This run uses the IHP SG13G2 PDK with a modified .lib file. The gates' delay, capacitance and power values were changed, so the results differ from those of the original IHP SG13G2. The other PDK files (.lef, .gds, wire RC) are unchanged.

File: src/rtl/tpu_pkg.sv
// Shared definitions for the Mini TPU: opcodes, instruction field positions and
// the command sequencer state encoding.
package tpu_pkg;

   localparam int unsigned INSTR_W   = 16;
   localparam int unsigned RUN_CNT_W = 4;

   localparam logic [1:0] OP_NOP   = 2'b00;
   localparam logic [1:0] OP_RUN   = 2'b01;
   localparam logic [1:0] OP_LOAD  = 2'b10;
   localparam logic [1:0] OP_STORE = 2'b11;

   localparam int unsigned OP_MSB  = 15;
   localparam int unsigned OP_LSB  = 14;
   localparam int unsigned IMM_LSB = 0;

   typedef enum logic [2:0] {
      StIdle,
      StLoad,
      StRun,
      StStore,
      StResp
   } state_e;

   function automatic logic [1:0] instr_op(input logic [INSTR_W-1:0] instr);
      return instr[OP_MSB:OP_LSB];
   endfunction

   // A zero count in imm[3:0] selects the configured default hold length.
   function automatic logic [RUN_CNT_W-1:0] instr_run_len(input logic [INSTR_W-1:0]   instr,
                                                          input logic [RUN_CNT_W-1:0] dflt);
      logic [RUN_CNT_W-1:0] imm_cnt;
      imm_cnt = instr[IMM_LSB +: RUN_CNT_W];
      return (imm_cnt == '0) ? dflt : imm_cnt;
   endfunction

endpackage

File: src/rtl/tpu_cmd_fifo.sv
// Synchronous command FIFO; push is ignored when full and pop when empty.
module tpu_cmd_fifo #(
   parameter int unsigned DEPTH = 4,
   parameter int unsigned WIDTH = 16
) (
   input  logic                     clk,
   input  logic                     rst,
   input  logic                     push,
   input  logic [WIDTH-1:0]         wdata,
   input  logic                     pop,
   output logic [WIDTH-1:0]         rdata,
   output logic                     full,
   output logic                     empty,
   output logic [$clog2(DEPTH):0]   count
);

   localparam int unsigned PTR_W = $clog2(DEPTH);

   logic [WIDTH-1:0] mem_q [DEPTH];
   logic [PTR_W-1:0] wr_ptr_q, wr_ptr_d;
   logic [PTR_W-1:0] rd_ptr_q, rd_ptr_d;
   logic [PTR_W:0]   count_q, count_d;
   logic             do_push, do_pop;

   assign full    = (count_q == (PTR_W + 1)'(DEPTH));
   assign empty   = (count_q == '0);
   assign count   = count_q;
   assign rdata   = mem_q[rd_ptr_q];
   assign do_push = push && !full;
   assign do_pop  = pop && !empty;

   always_comb begin
      wr_ptr_d = wr_ptr_q;
      rd_ptr_d = rd_ptr_q;
      count_d  = count_q;
      if (do_push) begin
         wr_ptr_d = wr_ptr_q + 1'b1;
      end
      if (do_pop) begin
         rd_ptr_d = rd_ptr_q + 1'b1;
      end
      if (do_push && !do_pop) begin
         count_d = count_q + 1'b1;
      end else if (do_pop && !do_push) begin
         count_d = count_q - 1'b1;
      end
   end

   always_ff @(posedge clk or posedge rst) begin
      if (rst) begin
         wr_ptr_q <= '0;
         rd_ptr_q <= '0;
         count_q  <= '0;
      end else begin
         wr_ptr_q <= wr_ptr_d;
         rd_ptr_q <= rd_ptr_d;
         count_q  <= count_d;
      end
   end

   // Storage needs no reset: the pointers and count define which entries are live.
   always_ff @(posedge clk) begin
      if (do_push) begin
         mem_q[wr_ptr_q] <= wdata;
      end
   end

endmodule

File: src/rtl/tpu_sequencer.sv
// Command sequencer: pops host instructions from a FIFO, drives them onto the control
// unit bus (RUN held for a counted length) and returns STORE results over valid/ready.
module tpu_sequencer
   import tpu_pkg::*;
#(
   parameter int unsigned DATA_WIDTH = 8,
   parameter int unsigned FIFO_DEPTH = 4,
   parameter int unsigned RUN_CYCLES = 8
) (
   input  logic                          clk,
   input  logic                          rst,
   input  logic [15:0]                   cmd_data,
   input  logic                          cmd_valid,
   output logic                          cmd_ready,
   output logic [15:0]                   instr_out,
   input  logic [DATA_WIDTH-1:0]         result_in,
   output logic [DATA_WIDTH-1:0]         res_data,
   output logic                          res_valid,
   input  logic                          res_ready,
   output logic                          busy,
   output logic                          run_done,
   output logic [$clog2(FIFO_DEPTH):0]   fifo_count
);

   localparam logic [RUN_CNT_W-1:0] RUN_DEFAULT = RUN_CNT_W'(RUN_CYCLES);

   state_e                 state_q, state_d;
   logic [INSTR_W-1:0]     instr_q, instr_d;
   logic [RUN_CNT_W-1:0]   run_cnt_q, run_cnt_d;
   logic [DATA_WIDTH-1:0]  res_data_q, res_data_d;
   logic                   res_valid_q, res_valid_d;

   logic [INSTR_W-1:0]     fifo_rdata;
   logic                   fifo_full, fifo_empty, fifo_pop;

   tpu_cmd_fifo #(
      .DEPTH (FIFO_DEPTH),
      .WIDTH (INSTR_W)
   ) u_cmd_fifo (
      .clk   (clk),
      .rst   (rst),
      .push  (cmd_valid),
      .wdata (cmd_data),
      .pop   (fifo_pop),
      .rdata (fifo_rdata),
      .full  (fifo_full),
      .empty (fifo_empty),
      .count (fifo_count)
   );

   always_comb begin
      state_d     = state_q;
      instr_d     = instr_q;
      run_cnt_d   = run_cnt_q;
      res_data_d  = res_data_q;
      res_valid_d = res_valid_q;
      fifo_pop    = 1'b0;
      unique case (state_q)
         StIdle: begin
            instr_d = '0;
            if (!fifo_empty) begin
               fifo_pop = 1'b1;
               unique case (instr_op(fifo_rdata))
                  OP_RUN: begin
                     state_d   = StRun;
                     instr_d   = fifo_rdata;
                     run_cnt_d = instr_run_len(fifo_rdata, RUN_DEFAULT);
                  end
                  OP_LOAD: begin
                     state_d = StLoad;
                     instr_d = fifo_rdata;
                  end
                  OP_STORE: begin
                     state_d = StStore;
                     instr_d = fifo_rdata;
                  end
                  default: begin
                     // NOP is consumed here without ever reaching the bus.
                     state_d = StIdle;
                  end
               endcase
            end
         end
         StLoad: begin
            state_d = StIdle;
            instr_d = '0;
         end
         StRun: begin
            if (run_cnt_q <= 4'd1) begin
               state_d = StIdle;
               instr_d = '0;
            end else begin
               run_cnt_d = run_cnt_q - 1'b1;
            end
         end
         StStore: begin
            state_d     = StResp;
            instr_d     = '0;
            res_data_d  = result_in;
            res_valid_d = 1'b1;
         end
         StResp: begin
            instr_d = '0;
            if (res_ready) begin
               res_valid_d = 1'b0;
               state_d     = StIdle;
            end
         end
         default: begin
            state_d = StIdle;
            instr_d = '0;
         end
      endcase
   end

   always_ff @(posedge clk or posedge rst) begin
      if (rst) begin
         state_q     <= StIdle;
         instr_q     <= '0;
         run_cnt_q   <= '0;
         res_data_q  <= '0;
         res_valid_q <= 1'b0;
      end else begin
         state_q     <= state_d;
         instr_q     <= instr_d;
         run_cnt_q   <= run_cnt_d;
         res_data_q  <= res_data_d;
         res_valid_q <= res_valid_d;
      end
   end

   assign instr_out = instr_q;
   assign res_data  = res_data_q;
   assign res_valid = res_valid_q;
   assign cmd_ready = !fifo_full;
   assign busy      = (state_q != StIdle) || !fifo_empty;
   assign run_done  = (state_q == StRun) && (run_cnt_q == 4'd1);

endmodule

File: config.mk
export PLATFORM = ihp-sg13g2
export DESIGN_NAME = tpu_sequencer
export DESIGN_NICKNAME = d
export VERILOG_FILES = /design/src/rtl/tpu_pkg.sv /design/src/rtl/tpu_cmd_fifo.sv /design/src/rtl/tpu_sequencer.sv
export SDC_FILE = /design/constraint.sdc
export NUM_CORES = 1
export LEC_CHECK = 0
export ABC_AREA = 1
export BUFFER_PORTS_ARGS = -buffer_cell sg13g2_buf_2
export CAP_MARGIN = 20
export CORE_ASPECT_RATIO = 0.7
export CORE_MARGIN = 20
export CORE_UTILIZATION = 58
export CTS_BUF_LIST = sg13g2_buf_4 sg13g2_buf_8 sg13g2_buf_16
export CTS_CLUSTER_SIZE = 6
export DETAILED_ROUTE_END_ITERATION = 16
export LIB_FILES = /design/modified/sg13g2_stdcell_typ_1p20V_25C.lib
export PLACE_DENSITY_LB_ADDON = 0.2
export SYNTH_ARGS = -nofsm -noshare
export SYNTH_HDL_FRONTEND = slang
export SYNTH_SLANG_ARGS = --single-unit
File: constraint.sdc
create_clock -name clk -period 2.1 [get_ports clk]
set_input_delay 0.42 -clock clk [delete_from_list [all_inputs] [get_ports clk]]
set_output_delay 0.42 -clock clk [all_outputs]
set_load 0.01 [all_outputs]
File: ihp-sg13g2_excerpts/config.mk
# From ihp-sg13g2/config.mk (excerpt)
# A value set with ?= is a default, which the design's own settings replace.
export DONT_USE_CELLS += \
sg13g2_lgcp_1 \
sg13g2_sighold \
sg13g2_slgcp_1 \
sg13g2_dfrbp_2
export IO_PLACER_V ?= Metal2
export IO_PLACER_H ?= Metal3
export MIN_ROUTING_LAYER    ?= Metal2
export MAX_ROUTING_LAYER    ?= Metal5
File: ihp-sg13g2_excerpts/tech.lef
# From ihp-sg13g2/lef/sg13g2_tech.lef (excerpt)
LAYER Metal2
  TYPE ROUTING ;
  DIRECTION VERTICAL ;
  PITCH 0.48 ;
  WIDTH 0.20 ;
END Metal2
LAYER Metal3
  TYPE ROUTING ;
  DIRECTION HORIZONTAL ;
  PITCH 0.42 ;
  WIDTH 0.20 ;
END Metal3
LAYER Metal4
  TYPE ROUTING ;
  DIRECTION VERTICAL ;
  PITCH 0.48 ;
  WIDTH 0.20 ;
END Metal4
LAYER Metal5
  TYPE ROUTING ;
  DIRECTION HORIZONTAL ;
  PITCH 0.42 ;
  WIDTH 0.20 ;
END Metal5
# From ihp-sg13g2/lef/sg13g2_stdcell.lef (excerpt)
SITE CoreSite
  CLASS CORE ;
  SIZE 0.48 BY 3.78 ;
END CoreSite
File: ihp-sg13g2_excerpts/setRC.tcl
# From ihp-sg13g2/setRC.tcl (excerpt)
# kohm/um and pF/um, for estimates until the routed wires are extracted.
set_layer_rc -layer Metal2 -resistance 2.53519E-03 -capacitance 1.69121E-04
set_layer_rc -layer Metal3 -resistance 1.54329E-03 -capacitance 1.82832E-04
set_layer_rc -layer Metal4 -resistance 6.31424E-04 -capacitance 1.66454E-04
set_layer_rc -layer Metal5 -resistance 6.84051E-04 -capacitance 8.57431E-05
set_wire_rc -signal -resistance 2.07259E-03 -capacitance 1.73072E-04
set_wire_rc -clock -resistance 2.48603E-03 -capacitance 1.44812E-04
File: ihp-sg13g2_excerpts/modified/cells.lib
/* modified .lib (not the original values) */
/* Excerpt of the modified library that the flow read. Cells: for some kinds of gate, the type with
   the most instances after synthesis of run 1. It also covers part of the worst setup path after
   synthesis of run 1. Some of that path's arcs have their delay table, with only the index points
   near the path's slews and loads. The other tables are samples, cut to their first index points.
   Everything else is left out. */
/* /design/modified/sg13g2_stdcell_typ_1p20V_25C.lib (modified) */
library (sg13g2_stdcell_typ_1p20V_25C) {
  delay_model : table_lookup;
  capacitive_load_unit (1,pf);
  leakage_power_unit : "1pW";
  time_unit : "1ns";
  voltage_unit : "1V";
  input_threshold_pct_fall : 50;
  input_threshold_pct_rise : 50;
  nom_voltage : 1.2;
  output_threshold_pct_fall : 50;
  output_threshold_pct_rise : 50;
  slew_lower_threshold_pct_fall : 20;
  slew_lower_threshold_pct_rise : 20;
  slew_upper_threshold_pct_fall : 80;
  slew_upper_threshold_pct_rise : 80;
  power_lut_template (POWER_7x7ds1) {
    variable_1 : input_transition_time;
    variable_2 : total_output_net_capacitance;
  }
  lu_table_template (TIMING_DELAY_7x7ds1) {
    variable_1 : input_net_transition;
    variable_2 : total_output_net_capacitance;
  }
  power_lut_template (passive_POWER_7x1ds1) {
    variable_1 : input_transition_time;
  }
  cell (sg13g2_a21oi_1) {
    area : 9.072;
    cell_leakage_power : 113.332;
    pin (Y) {
      direction : "output";
      function : "!((A1*A2)+B1)";
      timing () {
        related_pin : "A1";
        timing_sense : negative_unate;
        timing_type : combinational;
        cell_rise (TIMING_DELAY_7x7ds1) {
          index_1 ("0.0186, 0.0966, 0.174");
          index_2 ("0.001, 0.0234");
          values ( \
            "0.0877221, 0.334175", \
            "0.135851, 0.394873", \
            "0.162197, 0.445905" \
          );
        }
      }
    }
    pin (A1) {
      direction : "input";
      capacitance : 0.00322489;
      rise_capacitance : 0.00319493;
      fall_capacitance : 0.00325485;
    }
    pin (A2) {
      direction : "input";
      capacitance : 0.00326295;
      rise_capacitance : 0.00331253;
      fall_capacitance : 0.00321338;
    }
    pin (B1) {
      direction : "input";
      capacitance : 0.00307977;
      rise_capacitance : 0.00315522;
      fall_capacitance : 0.00300434;
    }
  }
  cell (sg13g2_and2_1) {
    area : 9.072;
    cell_leakage_power : 280.724;
    pin (X) {
      direction : "output";
      function : "(A*B)";
      timing () {
        related_pin : "A";
        timing_sense : positive_unate;
        timing_type : combinational;
        cell_rise (TIMING_DELAY_7x7ds1) {
          index_1 ("0.0186, 0.0966, 0.174");
          index_2 ("0.001, 0.0234");
          values ( \
            "0.0722643, 0.147239", \
            "0.107351, 0.183387", \
            "0.130376, 0.207313" \
          );
        }
      }
    }
    pin (A) {
      direction : "input";
      capacitance : 0.0022883;
      rise_capacitance : 0.00228993;
      fall_capacitance : 0.00228667;
    }
    pin (B) {
      direction : "input";
      capacitance : 0.00228251;
      rise_capacitance : 0.00233055;
      fall_capacitance : 0.00223447;
    }
  }
  cell (sg13g2_buf_8) {
    area : 23.5872;
    cell_leakage_power : 824.301;
    pin (X) {
      direction : "output";
      function : "A";
      timing () {
        related_pin : "A";
        timing_sense : positive_unate;
        timing_type : combinational;
        cell_fall (TIMING_DELAY_7x7ds1) {
          index_1 ("0.0966, 0.174, 0.3294");
          index_2 ("0.001, 0.1872");
          values ( \
            "0.185366, 0.308859", \
            "0.231133, 0.35863", \
            "0.297247, 0.433786" \
          );
        }
      }
    }
    pin (A) {
      direction : "input";
      capacitance : 0.0087371;
      rise_capacitance : 0.00888303;
      fall_capacitance : 0.00859117;
    }
  }
  cell (sg13g2_dfrbpq_1) {
    area : 48.9888;
    cell_leakage_power : 791.3;
    pin (Q) {
      direction : "output";
      function : "IQ";
      timing () {
        related_pin : "CLK";
        timing_sense : non_unate;
        timing_type : rising_edge;
        cell_rise (TIMING_DELAY_7x7ds1) {
          index_1 ("0.0186, 0.0966");
          index_2 ("0.001, 0.0234, 0.039");
          values ( \
            "0.218837, 0.310178, 0.370821", \
            "0.271436, 0.363583, 0.424388" \
          );
        }
      }
    }
    pin (CLK) {
      direction : "input";
      capacitance : 0.00315744;
      rise_capacitance : 0.00338506;
      fall_capacitance : 0.00289187;
      internal_power () {
        rise_power (passive_POWER_7x1ds1) {
          index_1 ("0.0186, 0.0966");
          values ( \
            "0.0203261, 0.0196153" \
          );
        }
      }
    }
    pin (D) {
      direction : "input";
      capacitance : 0.00161837;
      rise_capacitance : 0.00160686;
      fall_capacitance : 0.00162988;
    }
    pin (RESET_B) {
      direction : "input";
      capacitance : 0.00579879;
      rise_capacitance : 0.00581011;
      fall_capacitance : 0.00578935;
    }
    ff (IQ,IQN) {
      clear : "RESET_B'";
      clocked_on : "CLK";
      next_state : "D";
    }
  }
  cell (sg13g2_inv_1) {
    area : 5.4432;
    cell_leakage_power : 114.036;
    pin (Y) {
      direction : "output";
      function : "!(A)";
      timing () {
        related_pin : "A";
        timing_sense : negative_unate;
        timing_type : combinational;
        cell_rise (TIMING_DELAY_7x7ds1) {
          index_1 ("0.0186, 0.0966, 0.174");
          index_2 ("0.001, 0.0234, 0.039");
          values ( \
            "0.0220042, 0.0908397, 0.137107", \
            "0.0426217, 0.136296, 0.184406", \
            "0.0529215, 0.172302, 0.226024" \
          );
        }
      }
    }
    pin (A) {
      direction : "input";
      capacitance : 0.00318287;
      rise_capacitance : 0.00324031;
      fall_capacitance : 0.00312544;
    }
  }
  cell (sg13g2_mux2_1) {
    area : 18.144;
    cell_leakage_power : 401.533;
    pin (X) {
      direction : "output";
      function : "(!S*A0)+(S*A1)";
      timing () {
        related_pin : "A0";
        timing_sense : positive_unate;
        timing_type : combinational;
        cell_rise (TIMING_DELAY_7x7ds1) {
          index_1 ("0.0186, 0.0966");
          index_2 ("0.001, 0.0234, 0.039");
          values ( \
            "0.13764, 0.260673, 0.338008", \
            "0.199511, 0.323124, 0.400627" \
          );
        }
      }
    }
    pin (A0) {
      direction : "input";
      capacitance : 0.00247469;
      rise_capacitance : 0.00251248;
      fall_capacitance : 0.00243689;
    }
    pin (A1) {
      direction : "input";
      capacitance : 0.0025673;
      rise_capacitance : 0.00260494;
      fall_capacitance : 0.00252966;
    }
    pin (S) {
      direction : "input";
      capacitance : 0.00449478;
      rise_capacitance : 0.00453597;
      fall_capacitance : 0.00445359;
    }
  }
  cell (sg13g2_nand2_1) {
    area : 7.2576;
    cell_leakage_power : 119.431;
    pin (Y) {
      direction : "output";
      function : "!(A*B)";
      internal_power () {
        related_pin : "B";
        rise_power (POWER_7x7ds1) {
          index_1 ("0.0186, 0.0966, 0.174");
          index_2 ("0.001, 0.0234");
          values ( \
            "0.00320331, 0.00344559", \
            "0.00295279, 0.00322205", \
            "0.00314384, 0.00312078" \
          );
        }
      }
    }
    pin (A) {
      direction : "input";
      capacitance : 0.00328996;
      rise_capacitance : 0.00333751;
      fall_capacitance : 0.00324241;
    }
    pin (B) {
      direction : "input";
      capacitance : 0.00339506;
      rise_capacitance : 0.00352947;
      fall_capacitance : 0.00326063;
    }
  }
  cell (sg13g2_nand2_2) {
    area : 10.8864;
    pin (Y) {
      direction : "output";
      function : "!(A*B)";
      timing () {
        related_pin : "A";
        timing_sense : negative_unate;
        timing_type : combinational;
        cell_rise (TIMING_DELAY_7x7ds1) {
          index_1 ("0.0966, 0.174");
          index_2 ("0.001, 0.0468");
          values ( \
            "0.0580681, 0.192734", \
            "0.0714065, 0.242815" \
          );
        }
      }
    }
    pin (A) {
      direction : "input";
      capacitance : 0.00637445;
      rise_capacitance : 0.00648001;
      fall_capacitance : 0.00626889;
    }
    pin (B) {
      direction : "input";
      capacitance : 0.00651297;
      rise_capacitance : 0.00678563;
      fall_capacitance : 0.0062403;
    }
  }
  cell (sg13g2_nor2_1) {
    area : 7.2576;
    cell_leakage_power : 102.825;
    pin (Y) {
      direction : "output";
      function : "!(A+B)";
    }
    pin (A) {
      direction : "input";
      capacitance : 0.00337515;
      rise_capacitance : 0.00334352;
      fall_capacitance : 0.00340679;
    }
    pin (B) {
      direction : "input";
      capacitance : 0.00324016;
      rise_capacitance : 0.00332197;
      fall_capacitance : 0.00315833;
    }
  }
  cell (sg13g2_nor2_2) {
    area : 10.8864;
    pin (Y) {
      direction : "output";
      function : "!(A+B)";
      timing () {
        related_pin : "A";
        timing_sense : negative_unate;
        timing_type : combinational;
        cell_fall (TIMING_DELAY_7x7ds1) {
          index_1 ("0.0966, 0.174, 0.3294");
          index_2 ("0.001, 0.0234, 0.039");
          values ( \
            "0.0860462, 0.16186, 0.200094", \
            "0.111036, 0.210827, 0.258866", \
            "0.144575, 0.282547, 0.346255" \
          );
        }
      }
      timing () {
        related_pin : "B";
        timing_sense : negative_unate;
        timing_type : combinational;
        cell_rise (TIMING_DELAY_7x7ds1) {
          index_1 ("0.0966, 0.174, 0.3294");
          index_2 ("0.001, 0.0234");
          values ( \
            "0.0907894, 0.234506", \
            "0.109377, 0.284439", \
            "0.135155, 0.360795" \
          );
        }
      }
    }
    pin (A) {
      direction : "input";
      capacitance : 0.00644169;
      rise_capacitance : 0.00639094;
      fall_capacitance : 0.00649243;
    }
    pin (B) {
      direction : "input";
      capacitance : 0.0062208;
      rise_capacitance : 0.00638374;
      fall_capacitance : 0.00605784;
    }
  }
  cell (sg13g2_o21ai_1) {
    area : 9.072;
    cell_leakage_power : 167.165;
    pin (Y) {
      direction : "output";
      function : "!((A1+A2)*B1)";
      timing () {
        related_pin : "A2";
        timing_sense : negative_unate;
        timing_type : combinational;
        cell_rise (TIMING_DELAY_7x7ds1) {
          index_1 ("0.0186, 0.0966");
          index_2 ("0.001, 0.0234");
          values ( \
            "0.0848015, 0.313728", \
            "0.127451, 0.365388" \
          );
        }
      }
      internal_power () {
        related_pin : "B1";
        rise_power (POWER_7x7ds1) {
          index_1 ("0.0186, 0.0966");
          index_2 ("0.001, 0.0234, 0.039");
          values ( \
            "0.0019678, 0.00256453, 0.00255567", \
            "0.00178959, 0.00229028, 0.00233556" \
          );
        }
      }
    }
    pin (A1) {
      direction : "input";
      capacitance : 0.00401214;
      rise_capacitance : 0.00412237;
      fall_capacitance : 0.00390191;
    }
    pin (A2) {
      direction : "input";
      capacitance : 0.00397531;
      rise_capacitance : 0.00419777;
      fall_capacitance : 0.00375286;
    }
    pin (B1) {
      direction : "input";
      capacitance : 0.00381946;
      rise_capacitance : 0.00392655;
      fall_capacitance : 0.00371237;
    }
  }
  cell (sg13g2_tiehi) {
    area : 7.2576;
    cell_leakage_power : 59.2274;
    pin (L_HI) {
      direction : "output";
      function : "1";
    }
  }
  cell (sg13g2_xnor2_1) {
    area : 14.5152;
    cell_leakage_power : 432.383;
    pin (Y) {
      direction : "output";
      function : "!(A^B)";
      timing () {
        related_pin : "A";
        timing_sense : non_unate;
        timing_type : combinational;
        cell_rise (TIMING_DELAY_7x7ds1) {
          index_1 ("0.0186, 0.0966");
          index_2 ("0.001, 0.0234");
          values ( \
            "0.0571159, 0.195736", \
            "0.0860347, 0.229512" \
          );
        }
      }
    }
    pin (A) {
      direction : "input";
      capacitance : 0.00505961;
      rise_capacitance : 0.00508948;
      fall_capacitance : 0.00502974;
    }
    pin (B) {
      direction : "input";
      capacitance : 0.00457948;
      rise_capacitance : 0.00459865;
      fall_capacitance : 0.00456031;
    }
  }
}
The following results are with the modified .lib, not the original.
Cells and area after synthesis of run 1, for the excerpt's cell types
- cells by type (cell type ; count ; area of all instances (µm²)):
    nand2_1 ; 118 ; 856.4
    o21ai_1 ; 113 ; 1025.1
    dfrbpq_1 ; 103 ; 5045.8
    inv_1 ; 53 ; 288.5
    nand2_2 ; 18 ; 196.0
    nor2_1 ; 15 ; 108.9
    a21oi_1 ; 12 ; 108.9
    buf_8 ; 11 ; 259.5
    mux2_1 ; 8 ; 145.2
    xnor2_1 ; 8 ; 116.1
    and2_1 ; 6 ; 54.4
    nor2_2 ; 2 ; 21.8
    tiehi ; 1 ; 7.3
    types not in the excerpt (13) ; 55 ; 562.5
    all cells ; 523 ; 8796.2

Worst setup path after synthesis of run 1, arc by arc
Ideal clock, no wire load.
- path kind: flip-flop to flip-flop
- clock arrival at the launching flip-flop: 0.0000 ns
- arc by arc (cell type ; timing arc ; edges ; input transition (ns) ; fanout ; output load (pF) ; cell delay (ns) ; output arrival (ns)):
    dfrbpq_1 ; CLK->Q ; rise->rise ; 0.0000 ; 4 ; 0.0238 ; 0.2989 ; 0.2989
    nor2_2 ; A->Y ; rise->fall ; 0.1465 ; 4 ; 0.0159 ; 0.1628 ; 0.4617
    nand2_2 ; A->Y ; fall->rise ; 0.1075 ; 2 ; 0.0165 ; 0.1072 ; 0.5689
    nand2_2 ; A->Y ; rise->fall ; 0.0927 ; 5 ; 0.0222 ; 0.1538 ; 0.7226
    nor2_2 ; B->Y ; fall->rise ; 0.1288 ; 3 ; 0.0176 ; 0.2144 ; 0.9370
    nand2_2 ; A->Y ; rise->fall ; 0.1852 ; 5 ; 0.0323 ; 0.2426 ; 1.1796
    buf_8 ; A->X ; fall->fall ; 0.1942 ; 10 ; 0.0476 ; 0.2719 ; 1.4516
    o21ai_1 ; A2->Y ; fall->rise ; 0.0736 ; 1 ; 0.0016 ; 0.1212 ; 1.5728
- data arrival time: 1.5728 ns
- data required time: 1.9066 ns
- setup slack: 0.3338 ns

The following results are with the modified .lib, not the original.
==> impl_results.md, run 1 <==
- Status: complete, but fails checks
- Failing checks: fanout limit, setup timing
- Critical Path Sink Type: primary output
- Initial antenna violation count: 0
- I/O pins: 59
- P_leak: 365.4 nW
- Xor/xnor share of the synthesized area: 0.01485
- Final worst slack: -0.04558 ns
- Nets: 741
- Row Count: 26
- Total grt overflow: 0
- Initial detailed-routing violation count: 183
- Largest family of logic cells by synthesized area: simple AND/OR/NAND/NOR gates
- Period utilization: 1.022
- Worst-margin pin slew: 0.5154 ns
- Ys Warns: 1
- Largest net degree at the start of global routing: 17
- Simple-gate portion of the synthesized area: 0.1747
- DIE WIDTH: 187.2 um
- Tapcells: 0
- Clock Root Buffer: buf_8
- Slew Limit Headroom: 0.7944
- # DRC: 0
- Vias in the first global route: 4,062
- Wirelength, routed: 16,150 um
- CTS tree: built
- Max-cap viol count: 0
- Starting Density: 0.6094
- Vias after detailed routing: 3,943
- Worst VDD drop: 0.02108 V
- Fillers: 600
- CTS H-tree depth: 4
- CTS max path bufs: 2
- Worst Path Arrival: 1.73 ns
- CTS buffer count: 17
- Post-route antenna net violation count: 0
- Clock Latency Late Sink: 0.61 ns
- Chip Height: 143.0 um
- Seq cells post-synth: 103
- Buffers on Ports: 58
- Final hold viol count: 0
- Final estimated routing congestion in global placement: 0.4833
- Clock Skews: 0.008281 ns
- Post-synthesis sequential area ratio: 0.5736
- Avg WL per Cell: 22.43 um
- Metal2 Wirelength: 8050 um
- Critical path launch point type: register
- Max Slew Vio Count: 0
- # hold bufs at CTS: 0
- Metal3 routed WL: 7653 um
- Total Die Area: 26,770 sq um
- Crit Path Class: register to primary output
- Post-synthesis area per instance: 16.82 sq um
- FMAX: 0.4661 GHz
- Worst EP required: 1.68 ns
- Metal4 wire length: 443 um
- Crit path max fanout: 2
- Unique masters post-synth: 26
- Sink Count: 103
- RSZ-0062 raised after global routing: yes
- Post-synthesis compound-gate area fraction: 0.1318
- Mux contribution to synthesized area: 0.01650
- Max-fanout violation count: 1
- Cells after Synth: 523
- Synthesis-to-finish area growth: 24.30%
- Ant. Diodes: 0
- Hold Crit Class: input pin to register
- Pre-Repair DR Iteration Count: 4
- Via density per instance: 5.476
- Power Density: 1207 nW/um^2
- Pwr Total: 0.01320 W
- First-pass GRT wire length: 24,780 um
- Share of layout cells above drive strength 1: 0.1917
- Tmin final: 2.146 ns
- Gr usage total: 0.08122
- Syn Std Cell Area: 8796 sq um
- Core Region: 14,440 sq um
- Clock transition at the registers of the reported paths: 0.07 ns
- DP Wirelength: 11,990 um
- Setup TNS: -0.04558 ns
- Final setup vio count: 1
-- cells in the final DEF (no fill, tap or decap), drive strengths merged --
master,n
a21o,2
a21oi,12
and2,6
and3,1
buf,153
dfrbpq,103
inv,66
mux2,8
nand2,136
nand2b,3
nand3,22
nand3b,1
nor2,17
nor3,2
nor4,2
o21ai,113
tiehi,64
xnor2,8
xor2,1
-- critical path: stages, from the launching register on --
cell	delay [ns]
dfrbpq_2	0.29
nor2_2	0.15
buf_2	0.23
nand2_2	0.10
nand2b_1	0.14
buf_2	0.21
-- registers in the layout (all words and copies together) (netlist names) --
name / count
run_cnt_q: 4
u_cmd_fifo.wr_ptr_q: 2
u_cmd_fifo.mem_q: 64
u_cmd_fifo.count: 3
state_q: 3
res_data: 8
instr_out: 16
res_valid: 1
u_cmd_fifo.rd_ptr_q: 2
-- report_power, final --
| part | total (W) | internal [W] | switching [W] |
|---|---|---|---|
| Sequential | 0.00743 | 0.00707 | 0.000360 |
| Clock | 0.00253 | 0.00191 | 0.000613 |
| Combinational | 0.00325 | 0.00170 | 0.00155 |
-- cells by family (layout without fill, tap and decap cells) --
| group | Yosys count | after routing |
|---|---|---|
| muxes | 8 | 8 |
| DFF | 103 | 103 |
| and+or+nand+nor | 190 | 190 |
| AOI/OAI and AO/OA | 127 | 127 |
| xor gates and xnor gates | 9 | 9 |
| other | 1 | 64 |
| buffers and inverters | 85 | 219 |
-- path summary, 6_finish.rpt --
check,slack (ns),end,depth (start not counted),from
hold reg to reg,0.41,u_cmd_fifo.wr_ptr_q[0],1,u_cmd_fifo.wr_ptr_q[0]
setup reg to reg,0,instr_out[12],11,u_cmd_fifo.count[0]
hold / removal,0.16,res_data[7],2,result_in[7]
setup / recovery,-0.05,busy,5,u_cmd_fifo.count[0]
min in group asynchronous,0.27,instr_out[4],2,rst
max in group asynchronous,1.11,u_cmd_fifo.rd_ptr_q[0],3,rst
-- cell usage after synthesis (all sizes together) --
cell type / instances / share of area
nand2: 136 / 0.12
o21ai: 113 / 0.12
dfrbpq: 103 / 0.57
inv: 57 / 0.036
buf: 28 / 0.052
nand3: 22 / 0.023
nor2: 17 / 0.015
a21oi: 12 / 0.012
mux2: 8 / 0.017
xnor2: 8 / 0.013
and2: 6 / 0.0062
nand2b: 3 / 0.0031
a21o: 2 / 0.0029
nor3: 2 / 0.0029
nor4: 2 / 0.0025
and3: 1 / 0.0014
nand3b: 1 / 0.0014
tiehi: 1 / 0.00083
xor2: 1 / 0.0017
-- final cells by class --
| class | instances | area, sq um | area share |
|---|---|---|---|
| sequential | 103 | 5057 | 0.4625 |
| multi-input combinational | 334 | 2983 | 0.2728 |
| clock inverter | 9 | 48.99 | 0.004481 |
| inverter | 57 | 324.8 | 0.02970 |
| tie | 64 | 464.5 | 0.04248 |
| timing repair buffer | 136 | 1306 | 0.1195 |
| clock buffer | 17 | 749.3 | 0.06854 |
-- through the flow --
step / setup slack, ns / std cells / area [sq um] / hold WS, ns / utilization
after global placement: 0.07780 / 676 / 9894 / 0.3683 / 0.6854
after global routing: -0.1679 / 720 / 10930 / 0.1301 / 0.7574
after floorplan: 0.3338 / 586 / 9253 / 0.3513 / -
final: -0.04558 / 720 / 10930 / 0.1576 / 0.7574
after detailed placement: 0.01981 / 676 / 9894 / 0.3749 / 0.6854
after CTS: -0.005467 / 711 / 10790 / 0.1321 / 0.7472
-- per-layer routing --
layer,vias to the layer above,global-route usage,share of wire
Metal1,2097,-,-
Metal2,1773,0.1890,0.50
Metal3,73,0.1409,0.47
Metal4,0,0,0.027
Metal5,-,0,0
-- timing repair --
action | in CTS | in global routing
endpoints found under the setup margin | 6 | 45
resized for setup | 12 | 15
setup buffers | 9 | 10
pin swaps | 4 | 4
hold endpoints to repair | 0 | 0
(Power assumes the default switching activity.)
==> run 2: changes to the inputs <==
Settings changed: ABC_AREA 1 to not set, CORE_UTILIZATION 58 to 57.
The following results are with the modified .lib, not the original.
==> run 2 against run 1 <==
Compared with the run above: the run still ends with fanout limit, setup timing unresolved; clock skew barely moved; via count fell by 26%; non-clock buffer count fell by 22.
==> impl_results.md, run 2 <==
- Status: complete, but fails checks
- Failing checks: fanout limit, setup timing
- Worst VDD drop: 0.01926 V (-8.6%)
- Worst-margin pin slew: 0.3904 ns (-0.1250 ns)
- Most frequent cell after synthesis: dfrbpq_1
- Avg WL per Cell: 27.22 um (+21%)
- Ys Warns: 1 (unchanged)
- Clock Latency Late Sink: 0.62 ns (about the same)
- Max-cap viol count: 0 (unchanged)
- Max reg flops: 64 (unchanged)
- Tapcells: 0 (unchanged)
- End of the worst register-to-register path: run_cnt_q[1]
- # DRC: 0 (unchanged)
- Final worst slack: -0.07794 ns (-0.03235 ns)
- First-pass GRT wire length: 20,760 um (-16%)
- Hold Path Origin: result_in[4]
- Cell taking the most area after synthesis: dfrbpq_1
- I/O pins: 59 (unchanged)
- Synthesis-to-finish area growth: 26.44%
- Slew Limit Headroom: 0.8443 (+0.04986)
- Period utilization: 1.037 (+0.01541)
- Sink Count: 103 (unchanged)
- Wirelength, routed: 13,770 um (-15%)
- Total Die Area: 25,850 sq um (-3.5%)
- Clock transition at the registers of the reported paths: 0.07 ns (about the same)
- Worst Path Arrival: 1.76 ns (+0.03 ns)
- Clock Root Buffer: buf_8
- Hold Crit Class: input pin to register
- CP peak stage delay: 0.29 ns (about the same)
- Post-Layout Cell Count: 506 (-30%)
- Pre-Repair DR Iteration Count: 4 (unchanged)
- Crit Path Class: register to primary output
- Fillers: 484 (-19%)
- Cells after Synth: 319 (-39%)
- Final setup vio count: 3 (+2)
- Nets: 527 (-29%)
- Post-synthesis sequential area ratio: 0.6118 (+0.03815)
- Row Count: 25 (-3.8%)
- Worst hold endpoint: res_data[4]
- Post-synth top flop: dfrbpq_1
- Buffers on Ports: 58 (unchanged)
- DIE WIDTH: 183.8 um (-1.8%)
- CTS buffer count: 17 (unchanged)
- Max Slew Vio Count: 0 (unchanged)
- Core Region: 13,560 sq um (-6.0%)
- P_leak: 351.4 nW (-3.9%)
- CTS max path bufs: 2 (unchanged)
- Ant. Diodes: 0 (unchanged)
- Vias after detailed routing: 2,937 (-26%)
- Setup TNS: -0.1455 ns (-0.09995 ns)
- Initial detailed-routing violation count: 137 (-25%)
- Worst r2r src: u_cmd_fifo.rd_ptr_q[0]
- CTS H-tree depth: 4 (unchanged)
- Power Density: 1327 nW/um^2 (+9.9%)
- Starting Density: 0.6082 (-0.001191)
- Final estimated routing congestion in global placement: 0.5162 (+6.8%)
- CP delay by family, top: buffers and inverters
- Seq cells post-synth: 103 (unchanged)
- Syn Std Cell Area: 8248 sq um (-6.2%)
- Worst hold stages: 2 (unchanged)
- Critical path launch point type: register
- CTS tree: built
- Worst path bufs/invs: 2 (unchanged)
- Critical path's slowest cell: dfrbpq_2
- Final hold viol count: 0 (unchanged)
- Via density per instance: 5.804 (+6.0%)
- Worst EP required: 1.68 ns (about the same)
- Crit path max fanout: 3 (+1)
- Initial antenna violation count: 0 (unchanged)
- Util after Layout: 0.7690 (+0.01155)
- RSZ-0062 raised after global routing: yes
- Area occupied by multi-input gates: 2896 sq um (-2.9%)
- Share of layout cells above drive strength 1: 0.2213 (+0.02968)
- Most frequent cells in the layout: dfrbpq_1 (97), mux2_1 (74), buf_2 (68)
- Clock Skews: 0.008599 ns (+0.0003183 ns)
- Commonest non-fill, non-tap cell in the layout: dfrbpq_1
- Chip Height: 140.6 um (-1.7%)
- Synth area leaders: dfrbpq_1 (61%), mux2_1 (16%), mux4_1 (7.4%)
- Synth top cells by count: dfrbpq_1 (103), mux2_1 (74), inv_1 (22)
- Post-synthesis area per instance: 25.86 sq um (+54%)
- Largest net degree at the start of global routing: 17 (unchanged)
- Total grt overflow: 0 (unchanged)
- Post-route antenna net violation count: 0 (unchanged)
- Critical Path, Cell by Cell: nor3_2 -> buf_2 -> nand3b_1 -> buf_2
- R2R Setup Slk: -0.05 ns (-0.05 ns)
- Top cell type's share of synthesized area: 0.6118 (+0.03815)
- Hold_ws: 0.1416 ns (-0.01603 ns)
- FF-to-FF path depth: 5 (-6)
- Max-fanout violation count: 1 (unchanged)
- Unique masters post-synth: 31 (+19%)
- Crit path top cell by count: buf_2
- Register Area: 5057 sq um (unchanged)
- Tmin final: 2.178 ns (+0.03235 ns)
- Vias in the first global route: 3,077 (-24%)
- Gr usage total: 0.07198 (-0.009240)
- Critical Path Sink Type: primary output
- DP Wirelength: 9916 um (-17%)
- Dpl cells: 463 (-32%)
- FMAX: 0.4592 GHz (-1.5%)
- Top reg by flops: u_cmd_fifo.mem_q
## run 2: changes by cell type after synthesis, sizes merged, moves of 15 or more
| cell | change |
|---|---|
| nand2 | -129 |
| o21ai | -106 |
| mux2 | +66 |
| inv | -35 |
| nand3 | -19 |
| mux4 | +16 |
| a22oi | +15 |
## run 2: final cells by class
class	count	area share
repair buffers	114	0.1049
tie cells	64	0.04454
multi-input cells	177	0.2777
clock inverters	9	0.004697
inverters	22	0.01148
flip-flops and latches	103	0.4849
clock buffers	17	0.07185
## run 2: worst max path at each step
stage	from	end	slack, ns	depth (start not counted)
after global placement	cmd_valid	u_cmd_fifo.mem_q[0][9]	0.02	7
after floorplan	u_cmd_fifo.count[0]	u_cmd_fifo.mem_q[0][10]	0.04	6
after detailed placement	cmd_valid	u_cmd_fifo.mem_q[3][1]	-0.009	6
after CTS	state_q[0]	busy	-0.04	4
final	state_q[0]	busy	-0.08	4
after global routing	state_q[1]	busy	-0.22	4
## run 2: power breakdown
group	total [W]	switching [W]	internal, W
logic	0.00372	0.00109	0.00264
registers	0.00760	0.000349	0.00725
clock network	0.00253	0.000606	0.00192
total	0.0138	0.00204	0.0118
## run 2: stage by stage
stage                     worst slack [ns]  total power (W)  area [sq um]
after CTS                         -0.03963          0.01369         10290
final                             -0.07794          0.01384         10430
after global placement             0.02328          0.01108          9420
after floorplan                    0.04463          0.01035          8709
after global routing               -0.2204          0.01422         10430
after detailed placement         -0.008981          0.01116          9420
## run 2: per-layer routing
layer,routed length [um],vias to the layer above,GRT usage
Metal1,-,1544,-
Metal2,7198,1347,0.1724
Metal3,6325,46,0.1210
Metal4,249,0,0.0005306
Metal5,0,-,0
## run 2: what timing repair did
item,in CTS,in global routing
endpoints found under the setup margin,2,69
hold buffers,0,0
gates resized for setup,7,15
setup buffers,7,11
pin swaps,2,7
## run 2: cells by family (layout without fill, tap and decap cells)
| family | after synthesis | in the layout | share of synthesized area |
|---|---|---|---|
| flip-flops | 103 | 103 | 0.6118 |
| multiplexers | 90 | 90 | 0.2367 |
| AND/OR/NAND/NOR | 46 | 46 | 0.05434 |
| buffers and inverters | 38 | 162 | 0.03982 |
| AO/OA/AOI/OAI | 33 | 33 | 0.04239 |
| XOR/XNOR | 8 | 8 | 0.01408 |
| other | 1 | 64 | 0.0008800 |
==> run 3: changes to the inputs <==
Settings changed: CORE_MARGIN 20 to 35.
The following results are with the modified .lib, not the original.
==> run 3 against run 2 <==
Compared with the run above: the run still ends with fanout limit, setup timing unresolved; via count shrank 0.51%; power is 0.31% higher; design area is essentially flat; die area is 41% higher; combinational power is 1% higher; clock skew is essentially flat; sequential cell count unchanged; wire length increased by 7.3%; setup slack improved by 0.0067 ns; count of clock-buffer cells in the layout did not move; largest cell class unchanged; critical path depth is the same.
==> impl_results.md, run 3 (synthesis results as in run 2) <==
- Core Region: 13,560 sq um (unchanged)
- DP Wirelength: 10,930 um (+10%)
- Share of layout cells above drive strength 1: 0.2283 (+0.007003)
- Clock Root Buffer: buf_8
- Fillers: 523 (+8.1%)
- Post-Layout Cell Count: 508 (+0.40%)
- Max-cap viol count: 0 (unchanged)
- Hold Crit Class: input pin to register
- Ant. Diodes: 0 (unchanged)
- Critical Path Sink Type: primary output
- Vias in the first global route: 3,169 (+3.0%)
- Largest net degree at the start of global routing: 17 (unchanged)
- Critical Path, Cell by Cell: nor3_2 -> buf_2 -> nand3b_1 -> buf_2
- Pre-Repair DR Iteration Count: 6 (+2)
- # hold bufs at CTS: 0 (unchanged)
- DIE WIDTH: 213.8 um (+16%)
- Post-route antenna net violation count: 0 (unchanged)
- RSZ-0062 raised after global routing: yes
- Setup crit start: state_q[1]
- Final worst slack: -0.07124 ns (+0.006698 ns)
- Final estimated routing congestion in global placement: 0.5259 (+1.9%)
- Crit path max fanout: 4 (+1)
- Avg WL per Cell: 29.11 um (+6.9%)
- Vias after detailed routing: 2,922 (-0.51%)
- Row Count: 25 (unchanged)
- Max reg flops: 64 (unchanged)
- Final hold viol count: 0 (unchanged)
- Dpl cells: 465 (+0.43%)
- Tmin final: 2.171 ns (-0.006698 ns)
- CP delay by family, top: buffers and inverters
- I/O pins: 59 (unchanged)
- Worst EP required: 1.68 ns (about the same)
- Failing checks: fanout limit, setup timing
- First-pass GRT wire length: 22,010 um (+6.0%)
- Power Density: 1333 nW/um^2 (+0.40%)
- Nets: 529 (+0.38%)
- Synthesis-to-finish area growth: 26.33% (about the same)
- Slew Limit Headroom: 0.7838 (-0.06049)
- Commonest non-fill, non-tap cell in the layout: dfrbpq_1
- Critical path launch point type: register
- Hold Path Origin: result_in[2]
- Via density per instance: 5.752 (-0.90%)
- Total grt overflow: 0 (unchanged)
- CTS buffer count: 17 (unchanged)
- Critical path's slowest cell: dfrbpq_2
- Total Die Area: 36,480 sq um (+41%)
- CTS tree: built
- CTS max path bufs: 2 (unchanged)
- Most frequent cells in the layout: dfrbpq_1 (96), mux2_1 (74), buf_2 (73)
- Worst Path Arrival: 1.75 ns (about the same)
- Initial antenna violation count: 0 (unchanged)
- Clock Latency Late Sink: 0.62 ns (about the same)
- Buffers on Ports: 58 (unchanged)
- Area occupied by multi-input gates: 2908 sq um (+0.44%)
- Worst path bufs/invs: 2 (unchanged)
- CP peak stage delay: 0.30 ns (about the same)
- Worst r2r src: u_cmd_fifo.rd_ptr_q[0]
- Post-route cell area: 10,420 sq um (about the same)
- Final setup vio count: 4 (+1)
- Max-fanout violation count: 1 (unchanged)
- Gr usage total: 0.05413 (-0.01785)
- Top reg by flops: u_cmd_fifo.mem_q
- Worst VDD drop: 0.01549 V (-20%)
- P_leak: 344.4 nW (-2.0%)
- Clock transition at the registers of the reported paths: 0.07 ns (about the same)
- Wirelength, routed: 14,790 um (+7.3%)
- Chip Height: 170.6 um (+21%)
- Tapcells: 0 (unchanged)
- CTS H-tree depth: 4 (unchanged)
- Register Area: 5059 sq um (about the same)
- Starting Density: 0.6082 (unchanged)
- FMAX: 0.4606 GHz (+0.31%)
- Sink Count: 103 (unchanged)
- # DRC: 0 (unchanged)
- Worst-margin pin slew: 0.5421 ns (+0.1517 ns)
- Initial detailed-routing violation count: 188 (+37%)
- Crit Path Class: register to primary output
- Max Slew Vio Count: 0 (unchanged)
- Status: complete, but fails checks
- Post-Place Cell Area: 9415 sq um (about the same)
- Clock Skews: 0.008254 ns (-0.0003453 ns)
- Crit path top cell by count: buf_2
- Period utilization: 1.034 (-0.003190)
-- run 3: through the flow --
stage	hold slack, ns	power, W	setup TNS (ns)	setup WS (ns)	utilization
after floorplan	0.4053	0.01035	0	0.04463	-
after global placement	0.4234	0.01110	-0.2755	-0.05847	0.6942
after detailed placement	0.4364	0.01119	-1.989	-0.08244	0.6942
after CTS	0.1125	0.01375	-0.1235	-0.07450	0.7599
after global routing	0.1109	0.01426	-0.7769	-0.1797	0.7683
final	0.1419	0.01389	-0.1817	-0.07124	0.7683
-- run 3: cell type report --
| type | instances | area share |
|---|---|---|
| flip-flops and latches | 103 | 0.4855 |
| multi-input cells | 177 | 0.2791 |
| repair buffers | 116 | 0.1027 |
| clock buffers | 17 | 0.07191 |
| tie cells | 64 | 0.04458 |
| inverters | 22 | 0.01149 |
| clock inverters | 9 | 0.004701 |
-- run 3: power breakdown --
group	internal [W]	switching, W
sequential	0.00725	0.000343
clock	0.00192	0.000610
combinational	0.00263	0.00113
total	0.0118	0.00209
-- run 3: final timing paths --
check	endpoint	slack, ns	cells past startpoint
min	res_data[2]	0.14	2
min reg2reg	u_cmd_fifo.wr_ptr_q[0]	0.48	1
max in group asynchronous	instr_out[5]	1.06	3
min in group asynchronous	res_data[4]	0.30	2
max	busy	-0.07	4
max reg2reg	run_cnt_q[1]	-0.07	6
-- run 3: per-layer routing --
layer   GRT usage  routed length (um)  part of all wire  vias to the layer above
Metal5          0                   0                 0                        -
Metal4  0.0003593                 157             0.011                        0
Metal3    0.09045                6762              0.46                       36
Metal2     0.1298                7865              0.53                     1339
Metal1          -                   -                 -                     1547
-- run 3: what timing repair did --
action | 4_1_cts | 5_1_grt
endpoints found under the setup margin | 15 | 32
pin swaps | 3 | 4
gates cloned | 0 | 0
endpoints found under the hold margin | 0 | 0
setup buffers | 9 | 10
gates resized for setup | 9 | 17
